### src/rtl/hdb3_pkg.sv
// Shared HDB3 line-code constants, used by both the encoder and the decoder.
package hdb3_pkg;

  localparam logic [1:0] SYM_ZERO = 2'b00;
  localparam logic [1:0] SYM_NEG  = 2'b01;
  localparam logic [1:0] SYM_POS  = 2'b10;
  localparam logic [1:0] SYM_ILL  = 2'b11;

  localparam int HDB3_DLY      = 4;
  localparam int HDB3_MAX_ZERO = 3;

  function automatic logic sym_is_mark(input logic [1:0] sym);
    return (sym == SYM_POS) || (sym == SYM_NEG);
  endfunction

endpackage

### src/rtl/hdb3_viol_detect.sv
// Symbol classifier and violation tracker: last mark polarity, first-mark flag,
// raw zero-run length, and the registered line-error strobes.
module hdb3_viol_detect
  import hdb3_pkg::*;
(
  input  logic clk,
  input  logic rst_n,
  input  logic bp,
  input  logic bn,
  input  logic sh0,
  input  logic sh1,
  output logic is_mark,
  output logic is_v,
  output logic legal_v,
  output logic code_err,
  output logic viol_err,
  output logic zero_err
);

  logic [1:0] sym;
  logic       mark_pol;
  logic       last_pol_q, last_pol_d;
  logic       first_mark_q, first_mark_d;
  logic [2:0] zero_run_q, zero_run_d;
  logic       code_err_q, code_err_d;
  logic       viol_err_q, viol_err_d;
  logic       zero_err_q, zero_err_d;

  assign sym      = {bp, bn};
  assign is_mark  = sym_is_mark(sym);
  assign mark_pol = (sym == SYM_POS);
  assign is_v     = is_mark && !first_mark_q && (mark_pol == last_pol_q);
  assign legal_v  = is_v && !sh0 && !sh1;

  always_comb begin
    last_pol_d   = last_pol_q;
    first_mark_d = first_mark_q;
    zero_run_d   = zero_run_q;
    if (is_mark) begin
      last_pol_d   = mark_pol;
      first_mark_d = 1'b0;
      zero_run_d   = '0;
    end else if (zero_run_q != 3'(HDB3_MAX_ZERO + 1)) begin
      zero_run_d = zero_run_q + 3'd1;
    end
    code_err_d = (sym == SYM_ILL);
    viol_err_d = is_v && !legal_v;
    // Fires only on the sample that takes the run from 3 to 4.
    zero_err_d = !is_mark && (zero_run_q == 3'(HDB3_MAX_ZERO));
  end

  always_ff @(posedge clk) begin
    if (!rst_n) begin
      last_pol_q   <= 1'b0;
      first_mark_q <= 1'b1;
      zero_run_q   <= '0;
      code_err_q   <= 1'b0;
      viol_err_q   <= 1'b0;
      zero_err_q   <= 1'b0;
    end else begin
      last_pol_q   <= last_pol_d;
      first_mark_q <= first_mark_d;
      zero_run_q   <= zero_run_d;
      code_err_q   <= code_err_d;
      viol_err_q   <= viol_err_d;
      zero_err_q   <= zero_err_d;
    end
  end

  assign code_err = code_err_q;
  assign viol_err = viol_err_q;
  assign zero_err = zero_err_q;

endmodule

### src/rtl/hdb3_decoder.sv
// HDB3 receive decoder: strips 000V/B00V substitutions with a 4-deep delay line.
// Define HDB3_ERR_CNT_EN to add the saturating err_cnt output.
module hdb3_decoder
  import hdb3_pkg::*;
#(
  parameter int ERR_CNT_W = 16
) (
  input  logic clk,
  input  logic rst_n,
  input  logic bp,
  input  logic bn,
  output logic data_out,
  output logic data_valid,
  output logic code_err,
  output logic viol_err,
  output logic zero_err
`ifdef HDB3_ERR_CNT_EN
  ,
  output logic [ERR_CNT_W-1:0] err_cnt
`endif
);

  logic                is_mark;
  logic                is_v;
  logic                legal_v;
  logic [HDB3_DLY-1:0] sh_q, sh_d;
  logic [2:0]          fill_q, fill_d;
  logic                data_out_q;
  logic                data_valid_q, data_valid_d;

  hdb3_viol_detect u_viol (
    .clk      (clk),
    .rst_n    (rst_n),
    .bp       (bp),
    .bn       (bn),
    .sh0      (sh_q[0]),
    .sh1      (sh_q[1]),
    .is_mark  (is_mark),
    .is_v     (is_v),
    .legal_v  (legal_v),
    .code_err (code_err),
    .viol_err (viol_err),
    .zero_err (zero_err)
  );

  // A legal V enters the line as 0; an illegal one is kept as a mark.
  assign sh_d[0] = is_mark && !legal_v;

  generate
    for (genvar gi = 1; gi < HDB3_DLY; gi++) begin : g_shift
      if (gi == HDB3_DLY - 1) begin : g_last
        // B pulse of a B00V pattern is cleared as it moves into the last stage.
        assign sh_d[gi] = sh_q[gi-1] && !(legal_v && is_v);
      end else begin : g_mid
        assign sh_d[gi] = sh_q[gi-1];
      end
    end
  endgenerate

  always_comb begin
    fill_d       = fill_q;
    data_valid_d = data_valid_q;
    if (fill_q != 3'(HDB3_DLY)) begin
      fill_d = fill_q + 3'd1;
    end else begin
      data_valid_d = 1'b1;
    end
  end

  always_ff @(posedge clk) begin
    if (!rst_n) begin
      sh_q         <= '0;
      fill_q       <= '0;
      data_out_q   <= 1'b0;
      data_valid_q <= 1'b0;
    end else begin
      sh_q         <= sh_d;
      fill_q       <= fill_d;
      data_out_q   <= sh_q[HDB3_DLY-1];
      data_valid_q <= data_valid_d;
    end
  end

  assign data_out   = data_out_q;
  assign data_valid = data_valid_q;

`ifdef HDB3_ERR_CNT_EN
  logic [ERR_CNT_W-1:0] err_cnt_q, err_cnt_d;
  logic [1:0]           err_inc;
  logic [ERR_CNT_W:0]   err_sum;

  assign err_inc = {1'b0, code_err} + {1'b0, viol_err} + {1'b0, zero_err};
  assign err_sum = {1'b0, err_cnt_q} + (ERR_CNT_W + 1)'(err_inc);

  always_comb begin
    err_cnt_d = err_sum[ERR_CNT_W] ? '1 : err_sum[ERR_CNT_W-1:0];
  end

  always_ff @(posedge clk) begin
    if (!rst_n) begin
      err_cnt_q <= '0;
    end else begin
      err_cnt_q <= err_cnt_d;
    end
  end

  assign err_cnt = err_cnt_q;
`endif

endmodule

### config.mk
export PLATFORM = ihp-sg13g2
export DESIGN_NAME = hdb3_decoder
export DESIGN_NICKNAME = d
export VERILOG_FILES = /design/src/rtl/hdb3_pkg.sv /design/src/rtl/hdb3_viol_detect.sv /design/src/rtl/hdb3_decoder.sv
export SDC_FILE = /design/constraint.sdc
export NUM_CORES = 1
export LEC_CHECK = 0
export BUFFER_PORTS_ARGS = -buffer_cell sg13g2_buf_4
export CORE_AREA = 18 18 81 84
export CTS_CLUSTER_DIAMETER = 40
export DETAILED_ROUTE_END_ITERATION = 7
export DIE_AREA = 0 0 99 102
export GPL_TIMING_DRIVEN = 0
export SLEW_MARGIN = 20
export SYNTH_ARGS = -nofsm -noshare
export SYNTH_HDL_FRONTEND = slang
export SYNTH_SLANG_ARGS = --single-unit
### constraint.sdc
create_clock -name clk -period 0.8 [get_ports clk]
set_input_delay 0.16 -clock clk [delete_from_list [all_inputs] [get_ports clk]]
set_output_delay 0.16 -clock clk [all_outputs]
set_load 0.05 [all_outputs]
### ihp-sg13g2_excerpts/config.mk
# From ihp-sg13g2/config.mk (excerpt)
# The design's config.mk overrides what is set with ?=.
export DONT_USE_CELLS += \
sg13g2_lgcp_1 \
sg13g2_sighold \
sg13g2_slgcp_1 \
sg13g2_dfrbp_2
export MIN_ROUTING_LAYER    ?= Metal2
export MAX_ROUTING_LAYER    ?= Metal5
### ihp-sg13g2_excerpts/tech.lef
# From ihp-sg13g2/lef/sg13g2_tech.lef (excerpt)
LAYER Metal2
  TYPE ROUTING ;
  DIRECTION VERTICAL ;
  PITCH 0.48 ;
  WIDTH 0.20 ;
END Metal2
LAYER Metal3
  TYPE ROUTING ;
  DIRECTION HORIZONTAL ;
  PITCH 0.42 ;
  WIDTH 0.20 ;
END Metal3
LAYER Metal4
  TYPE ROUTING ;
  DIRECTION VERTICAL ;
  PITCH 0.48 ;
  WIDTH 0.20 ;
END Metal4
LAYER Metal5
  TYPE ROUTING ;
  DIRECTION HORIZONTAL ;
  PITCH 0.42 ;
  WIDTH 0.20 ;
END Metal5
# From ihp-sg13g2/lef/sg13g2_stdcell.lef (excerpt)
SITE CoreSite
  CLASS CORE ;
  SIZE 0.48 BY 3.78 ;
END CoreSite
### ihp-sg13g2_excerpts/setRC.tcl
# From ihp-sg13g2/setRC.tcl (excerpt)
# kohm/um and pF/um, for estimates until the routed wires are extracted.
set_layer_rc -layer Metal2 -resistance 2.53519E-03 -capacitance 1.69121E-04
set_layer_rc -layer Metal3 -resistance 1.54329E-03 -capacitance 1.82832E-04
set_layer_rc -layer Metal4 -resistance 6.31424E-04 -capacitance 1.66454E-04
set_layer_rc -layer Metal5 -resistance 6.84051E-04 -capacitance 8.57431E-05
set_wire_rc -signal -resistance 2.07259E-03 -capacitance 1.73072E-04
set_wire_rc -clock -resistance 2.48603E-03 -capacitance 1.44812E-04
### ihp-sg13g2_excerpts/cells.lib
/* An excerpt, not the whole library; the values are those that the flow read. It holds, for a
   selection of cell families, the type with the most total area after synthesis. It also covers
   part of the worst setup path after layout. Some of that path's arcs have their delay table, in
   full. Everything else is left out. */
/* ihp-sg13g2/lib/sg13g2_stdcell_typ_1p20V_25C.lib */
library (sg13g2_stdcell_typ_1p20V_25C) {
  delay_model : table_lookup;
  capacitive_load_unit (1,pf);
  leakage_power_unit : "1pW";
  time_unit : "1ns";
  voltage_unit : "1V";
  input_threshold_pct_fall : 50;
  input_threshold_pct_rise : 50;
  nom_temperature : 25;
  nom_voltage : 1.2;
  output_threshold_pct_fall : 50;
  output_threshold_pct_rise : 50;
  slew_lower_threshold_pct_fall : 20;
  slew_lower_threshold_pct_rise : 20;
  slew_upper_threshold_pct_fall : 80;
  slew_upper_threshold_pct_rise : 80;
  operating_conditions (sg13g2_stdcell_typ_1p20V_25C) {
    process : 1;
    temperature : 25;
    voltage : 1.2;
  }
  lu_table_template (TIMING_DELAY_7x7ds1) {
    variable_1 : input_net_transition;
    variable_2 : total_output_net_capacitance;
  }
  cell (sg13g2_buf_4) {
    area : 14.5152;
    pin (X) {
      direction : "output";
      function : "A";
      max_capacitance : 1.2;
      timing () {
        related_pin : "A";
        timing_sense : positive_unate;
        timing_type : combinational;
        cell_rise (TIMING_DELAY_7x7ds1) {
          index_1 ("0.0186, 0.0966, 0.174, 0.3294, 0.6408, 1.263, 2.5074");
          index_2 ("0.001, 0.0936, 0.156, 0.2592, 0.432, 0.72, 1.2");
          values ( \
            "0.0708627, 0.146472, 0.190494, 0.262318, 0.382614, 0.582578, 0.915767", \
            "0.112562, 0.189354, 0.233147, 0.305124, 0.425221, 0.625319, 0.958699", \
            "0.142069, 0.221334, 0.264958, 0.336668, 0.456993, 0.657009, 0.989728", \
            "0.186016, 0.270647, 0.313167, 0.384914, 0.504516, 0.704125, 1.03711", \
            "0.250398, 0.343617, 0.387176, 0.458528, 0.576566, 0.774763, 1.10751", \
            "0.343592, 0.452729, 0.497676, 0.567669, 0.685707, 0.882699, 1.21466", \
            "0.476174, 0.609273, 0.659483, 0.731131, 0.84833, 1.04444, 1.3752" \
          );
        }
      }
    }
    pin (A) {
      direction : "input";
      capacitance : 0.00370215;
      rise_capacitance : 0.0038592;
      fall_capacitance : 0.00354511;
    }
  }
  cell (sg13g2_dfrbpq_1) {
    area : 48.9888;
    cell_leakage_power : 510.516;
    pin (Q) {
      direction : "output";
      function : "IQ";
      max_capacitance : 0.3;
      timing () {
        related_pin : "CLK";
        timing_sense : non_unate;
        timing_type : rising_edge;
        cell_rise (TIMING_DELAY_7x7ds1) {
          index_1 ("0.0186, 0.0966, 0.174, 0.3294, 0.6408, 1.263, 2.5074");
          index_2 ("0.001, 0.0234, 0.039, 0.0648, 0.108, 0.18, 0.3");
          values ( \
            "0.156312, 0.221556, 0.264872, 0.336742, 0.456284, 0.655461, 0.98727", \
            "0.193883, 0.259702, 0.303134, 0.374646, 0.494267, 0.693571, 1.02603", \
            "0.219552, 0.28525, 0.328671, 0.400172, 0.519756, 0.718981, 1.05283", \
            "0.258003, 0.323679, 0.367198, 0.438686, 0.558207, 0.75734, 1.0894", \
            "0.313349, 0.378983, 0.422406, 0.494019, 0.613563, 0.812697, 1.14462", \
            "0.389671, 0.455303, 0.498808, 0.570266, 0.689911, 0.889149, 1.22102", \
            "0.492522, 0.55849, 0.601935, 0.673454, 0.793027, 0.992345, 1.32417" \
          );
        }
      }
    }
    pin (CLK) {
      direction : "input";
      capacitance : 0.00276968;
      rise_capacitance : 0.00296935;
      fall_capacitance : 0.00253673;
    }
    pin (D) {
      direction : "input";
      capacitance : 0.00141962;
      rise_capacitance : 0.00140953;
      fall_capacitance : 0.00142972;
    }
    pin (RESET_B) {
      direction : "input";
      capacitance : 0.00508666;
      rise_capacitance : 0.00509659;
      fall_capacitance : 0.00507838;
    }
    ff (IQ,IQN) {
      clear : "RESET_B'";
      clocked_on : "CLK";
      next_state : "D";
    }
  }
  cell (sg13g2_nor3_1) {
    area : 9.072;
    cell_leakage_power : 95.0841;
    pin (Y) {
      direction : "output";
      function : "!(A+B+C)";
      max_capacitance : 0.3;
    }
    pin (A) {
      direction : "input";
      capacitance : 0.00301098;
      rise_capacitance : 0.00297013;
      fall_capacitance : 0.00305182;
    }
    pin (B) {
      direction : "input";
      capacitance : 0.00302226;
      rise_capacitance : 0.00301265;
      fall_capacitance : 0.00303188;
    }
    pin (C) {
      direction : "input";
      capacitance : 0.00289876;
      rise_capacitance : 0.00297618;
      fall_capacitance : 0.00282134;
    }
  }
  cell (sg13g2_xnor2_1) {
    area : 14.5152;
    cell_leakage_power : 194.767;
    pin (Y) {
      direction : "output";
      function : "!(A^B)";
      max_capacitance : 0.3;
    }
    pin (A) {
      direction : "input";
      capacitance : 0.00562179;
      rise_capacitance : 0.00565498;
      fall_capacitance : 0.0055886;
    }
    pin (B) {
      direction : "input";
      capacitance : 0.00508831;
      rise_capacitance : 0.00510961;
      fall_capacitance : 0.00506701;
    }
  }
}
Cells and area after synthesis, for the excerpt's cell types:

Cells by type
* dfrbpq_1: count 17, area of all instances 832.8 um^2
* nor3_1: count 5, area of all instances 45.4 um^2
* xnor2_1: count 3, area of all instances 43.5 um^2
* other types (16): count 32, area of all instances 297.6 um^2
* total: count 57, area of all instances 1219.3 um^2

Slew, load and delay along the final worst setup path:

With extracted wires. A load is pins plus wire; the timer also models wire resistance, so a delay can differ from the table's value at that load.

* path kind: flip-flop to output port
* launch clock arrival: 0.1866 ns

Arc by arc
* dfrbpq_1: pins CLK -> Q, transitions rise -> rise, input wire delay 0.0000 ns, input transition 0.0514 ns, load 0.0086 pF, cell delay 0.1944 ns
* buf_4: pins A -> X, transitions rise -> rise, input wire delay 0.0001 ns, input transition 0.0449 ns, load 0.0523 pF, cell delay 0.1266 ns

* arrival: 0.5083 ns
* data required time: 0.6400 ns
* path slack: 0.1317 ns

==> results.toml <==
[grt]
overflow = 0
grtUsagemetal3_pct = 3.753
gr-max-usage-layer = "Metal2"
use_metal4_pct = 0
grt_pass1_wl_um = 2642
antenna_found_initial = 0
metal2_usage_pct = 7.381
grt_pass1_vias = 464
grt_max_degree = 9
track_usage_pct = 2.691

[critical_path]
start_kind = "flop"
cp-end-kind = "primary output"
cp.arrival_ps = 510
slowest_stage = "dfrbpq_1"
slowest_delay_ps = 190
critPathKind = "flop to primary output"
worst-path-buf-inv = 1
crit_chain = "buf_4"
worstPathRequired_ps = 640
path_max_fanout = 2
critical_path.top_delay_family = "flip-flops"

[die]
die_height_um = 102
fp-row-count = 17
tap_cells = 0
coreArea_um2 = 4010
ioPinCount = 9
dieWidth_um = 99
initial_core_util_pct = 30.41
dieArea_um2 = 10100

[pwr]
comb_power_share_pct = 5.9
vdd_drop_max_mv = 5.642
p_sw_share_pct = 16.14
power_frac_seq_pct = 74.2
p_switching_w = 0.0002641
power_density_nw_per_um2 = 1082
leakage_nw = 159.2
p_int_w = 0.001373
pwr-share-clk_pct = 19.9
p_total_w = 0.001637

[detailed_routing]
drt_iter0_drc = 18
drc = 0
via_per_inst = 4.640
dr.pass1.iters = 2
num_vias = 413
routed_wl_um = 1549
drt-wirelength-per-cell_um = 17.40
postRouteAntennaNets = 0

[timing]
fin_crit_sh_pct = 83.54
finClkSkew_ps = 2.491
tightest_slew_ps = 158.7
drv_slew = 0
hold_viol_final = 0
fin_tns_setup_ps = 0
rsz0062_at_grt = "false"
min_period_ps = 668.3
drv_fanout = 0
finalSetupViolCount = 0
fmax_mhz = 1496
slew_headroom_pct = 93.67

[synthesis]
synth_mux_area_share_pct = 0
synthTopCellsByArea = "dfrbpq_1 68%, nor3_1 3.7%, nor2_1 3.6%, xnor2_1 3.6%, and2_1 3.0%"
synth-seq-cells = 17
yosys.area.top_type = "dfrbpq_1"
synth_flop_cell = "dfrbpq_1"
syn_area_per_cell_um2 = 21.39
yosys.area_share.simple_pct = 19.05
synth_common_cells = "17 x dfrbpq_1, 6 x nor2_1, 5 x nor3_1, 4 x and2_1, 4 x nand2_1"
synth.top_cell.area_share_pct = 68.30
netlist_instances = 57
synth_comb_area_leader = "simple AND/OR/NAND/NOR gates"
yosysSeqAreaShare_pct = 68.30
synth-xor-area-share_pct = 5.952
synth_compound_area_share_pct = 5.208
syn-cell-area_um2 = 1219
yosys_warnings = 1
synth.most_common_cell = "dfrbpq_1"
ys_types = 19

[place]
io_buffers = 8
hpwl_um = 1171
place_congestion = 0.4564

[clock_network]
cts_root_buffer = "buf_2"
post_cts.repair.setup_buffers = 0
clock_sinks = 17
insertion_delay_ps = 190
clockBufferDepth = 2
numCtsBuffers = 5
htreeDepth = 2
tritoncts = "done"
post_cts_resized = 0
path_clk_slew_ps = 50
hold_buffers = 0

[cells_and_area]
drive_gt1_share_pct = 16.85
nets = 92
num_antenna_cells = 0
synthToLayoutAreaGrowth_pct = 24.11

[run_status]
status = "complete, no violations"

[min_path]
hp-class = "input port to flop"

[flow_run]
maxCapViolations = 0
==> per-stage QoR <==
stage / utilization [%] / worst slack (ps) / cell area (um2) / std cells / hold WS, ps
finish: 37.74 / 131.7 / 1513 / 89 / 135.9
floorplan: - / 202.9 / 1335 / 73 / 238.5
detailed placement: 36.20 / 54.44 / 1452 / 81 / 255.1
global route: 37.74 / 89.93 / 1513 / 89 / 116.5
global placement: 36.20 / 66.45 / 1452 / 81 / 250.6
CTS: 37.74 / 124.2 / 1513 / 89 / 125.5
==> layout make-up <==
| class | instances | area, um2 |
|---|---|---|
| inverter | 2 | 10.89 |
| clock inverter | 3 | 16.33 |
| tie | 17 | 123.4 |
| sequential | 17 | 832.8 |
| clock buffer | 5 | 45.36 |
| multi-input combinational | 37 | 368.3 |
| timing repair buffer | 8 | 116.1 |
| fill | 265 | 2497 |
==> routing by layer <==
layer	wire length, um	vias up	share of wire [%]
Metal1	-	245	-
Metal2	903	168	58
Metal3	645	0	42
Metal4	0	0	0
Metal5	0	-	0
==> power groups by stage <==
stage / Sequential [W] / Combinational [W] / Clock, W
after global placement: 0.00123 / 0.0000926 / 0
after detailed placement: 0.00123 / 0.0000959 / 0
final: 0.00122 / 0.0000958 / 0.000326
after floorplan: 0.00124 / 0.0000559 / 0
after global routing: 0.00122 / 0.000109 / 0.000380
after CTS: 0.00122 / 0.0000964 / 0.000341
==> layout by cell type, fill, tap and decap left out <==
master    instances
buf_4             8
nor2_1            6
tiehi            17
nand3b_1          1
a221oi_1          1
nand2b_2          1
nand2_1           4
xor2_1            2
nor2b_1           2
and2_1            4
and3_1            1
a21o_1            1
buf_2             5
a21oi_1           3
nand2_2           1
o21ai_1           1
dfrbpq_1         17
inv_1             5
nor3_1            5
xnor2_1           3
nand2b_1          1
==> path summary, 6_finish.rpt <==
kind | endpoint | slack (ps) | startpoint | cells past startpoint
min | u_viol.code_err$_SDFF_PN0_ | 140 | bp | 2
max | data_valid | 130 | data_valid$_SDFFE_PN0N_ | 1
min reg2reg | data_out$_SDFF_PN0_ | 270 | sh_q[3]$_SDFF_PN0_ | 1
max reg2reg | sh_q[0]$_SDFF_PN0_ | 170 | u_viol.last_pol_q$_SDFFE_PN0P_ | 3
==> kinds of logic after synthesis <==
group,Yosys count
AO/OA/AOI/OAI,6
XOR/XNOR,5
buffers and inverters,2
flip-flops,17
other,1
AND/OR/NAND/NOR,26
==> state kept, by name, summed over array words and instances (netlist names) <==
signal / flops
sh_q: 4
fill_q: 3
u_viol.zero_run_q: 3
data_out: 1
data_valid: 1
u_viol.code_err: 1
u_viol.first_mark_q: 1
u_viol.last_pol_q: 1
u_viol.viol_err: 1
u_viol.zero_err: 1
Note: power is estimated with default switching activity, not from simulation.
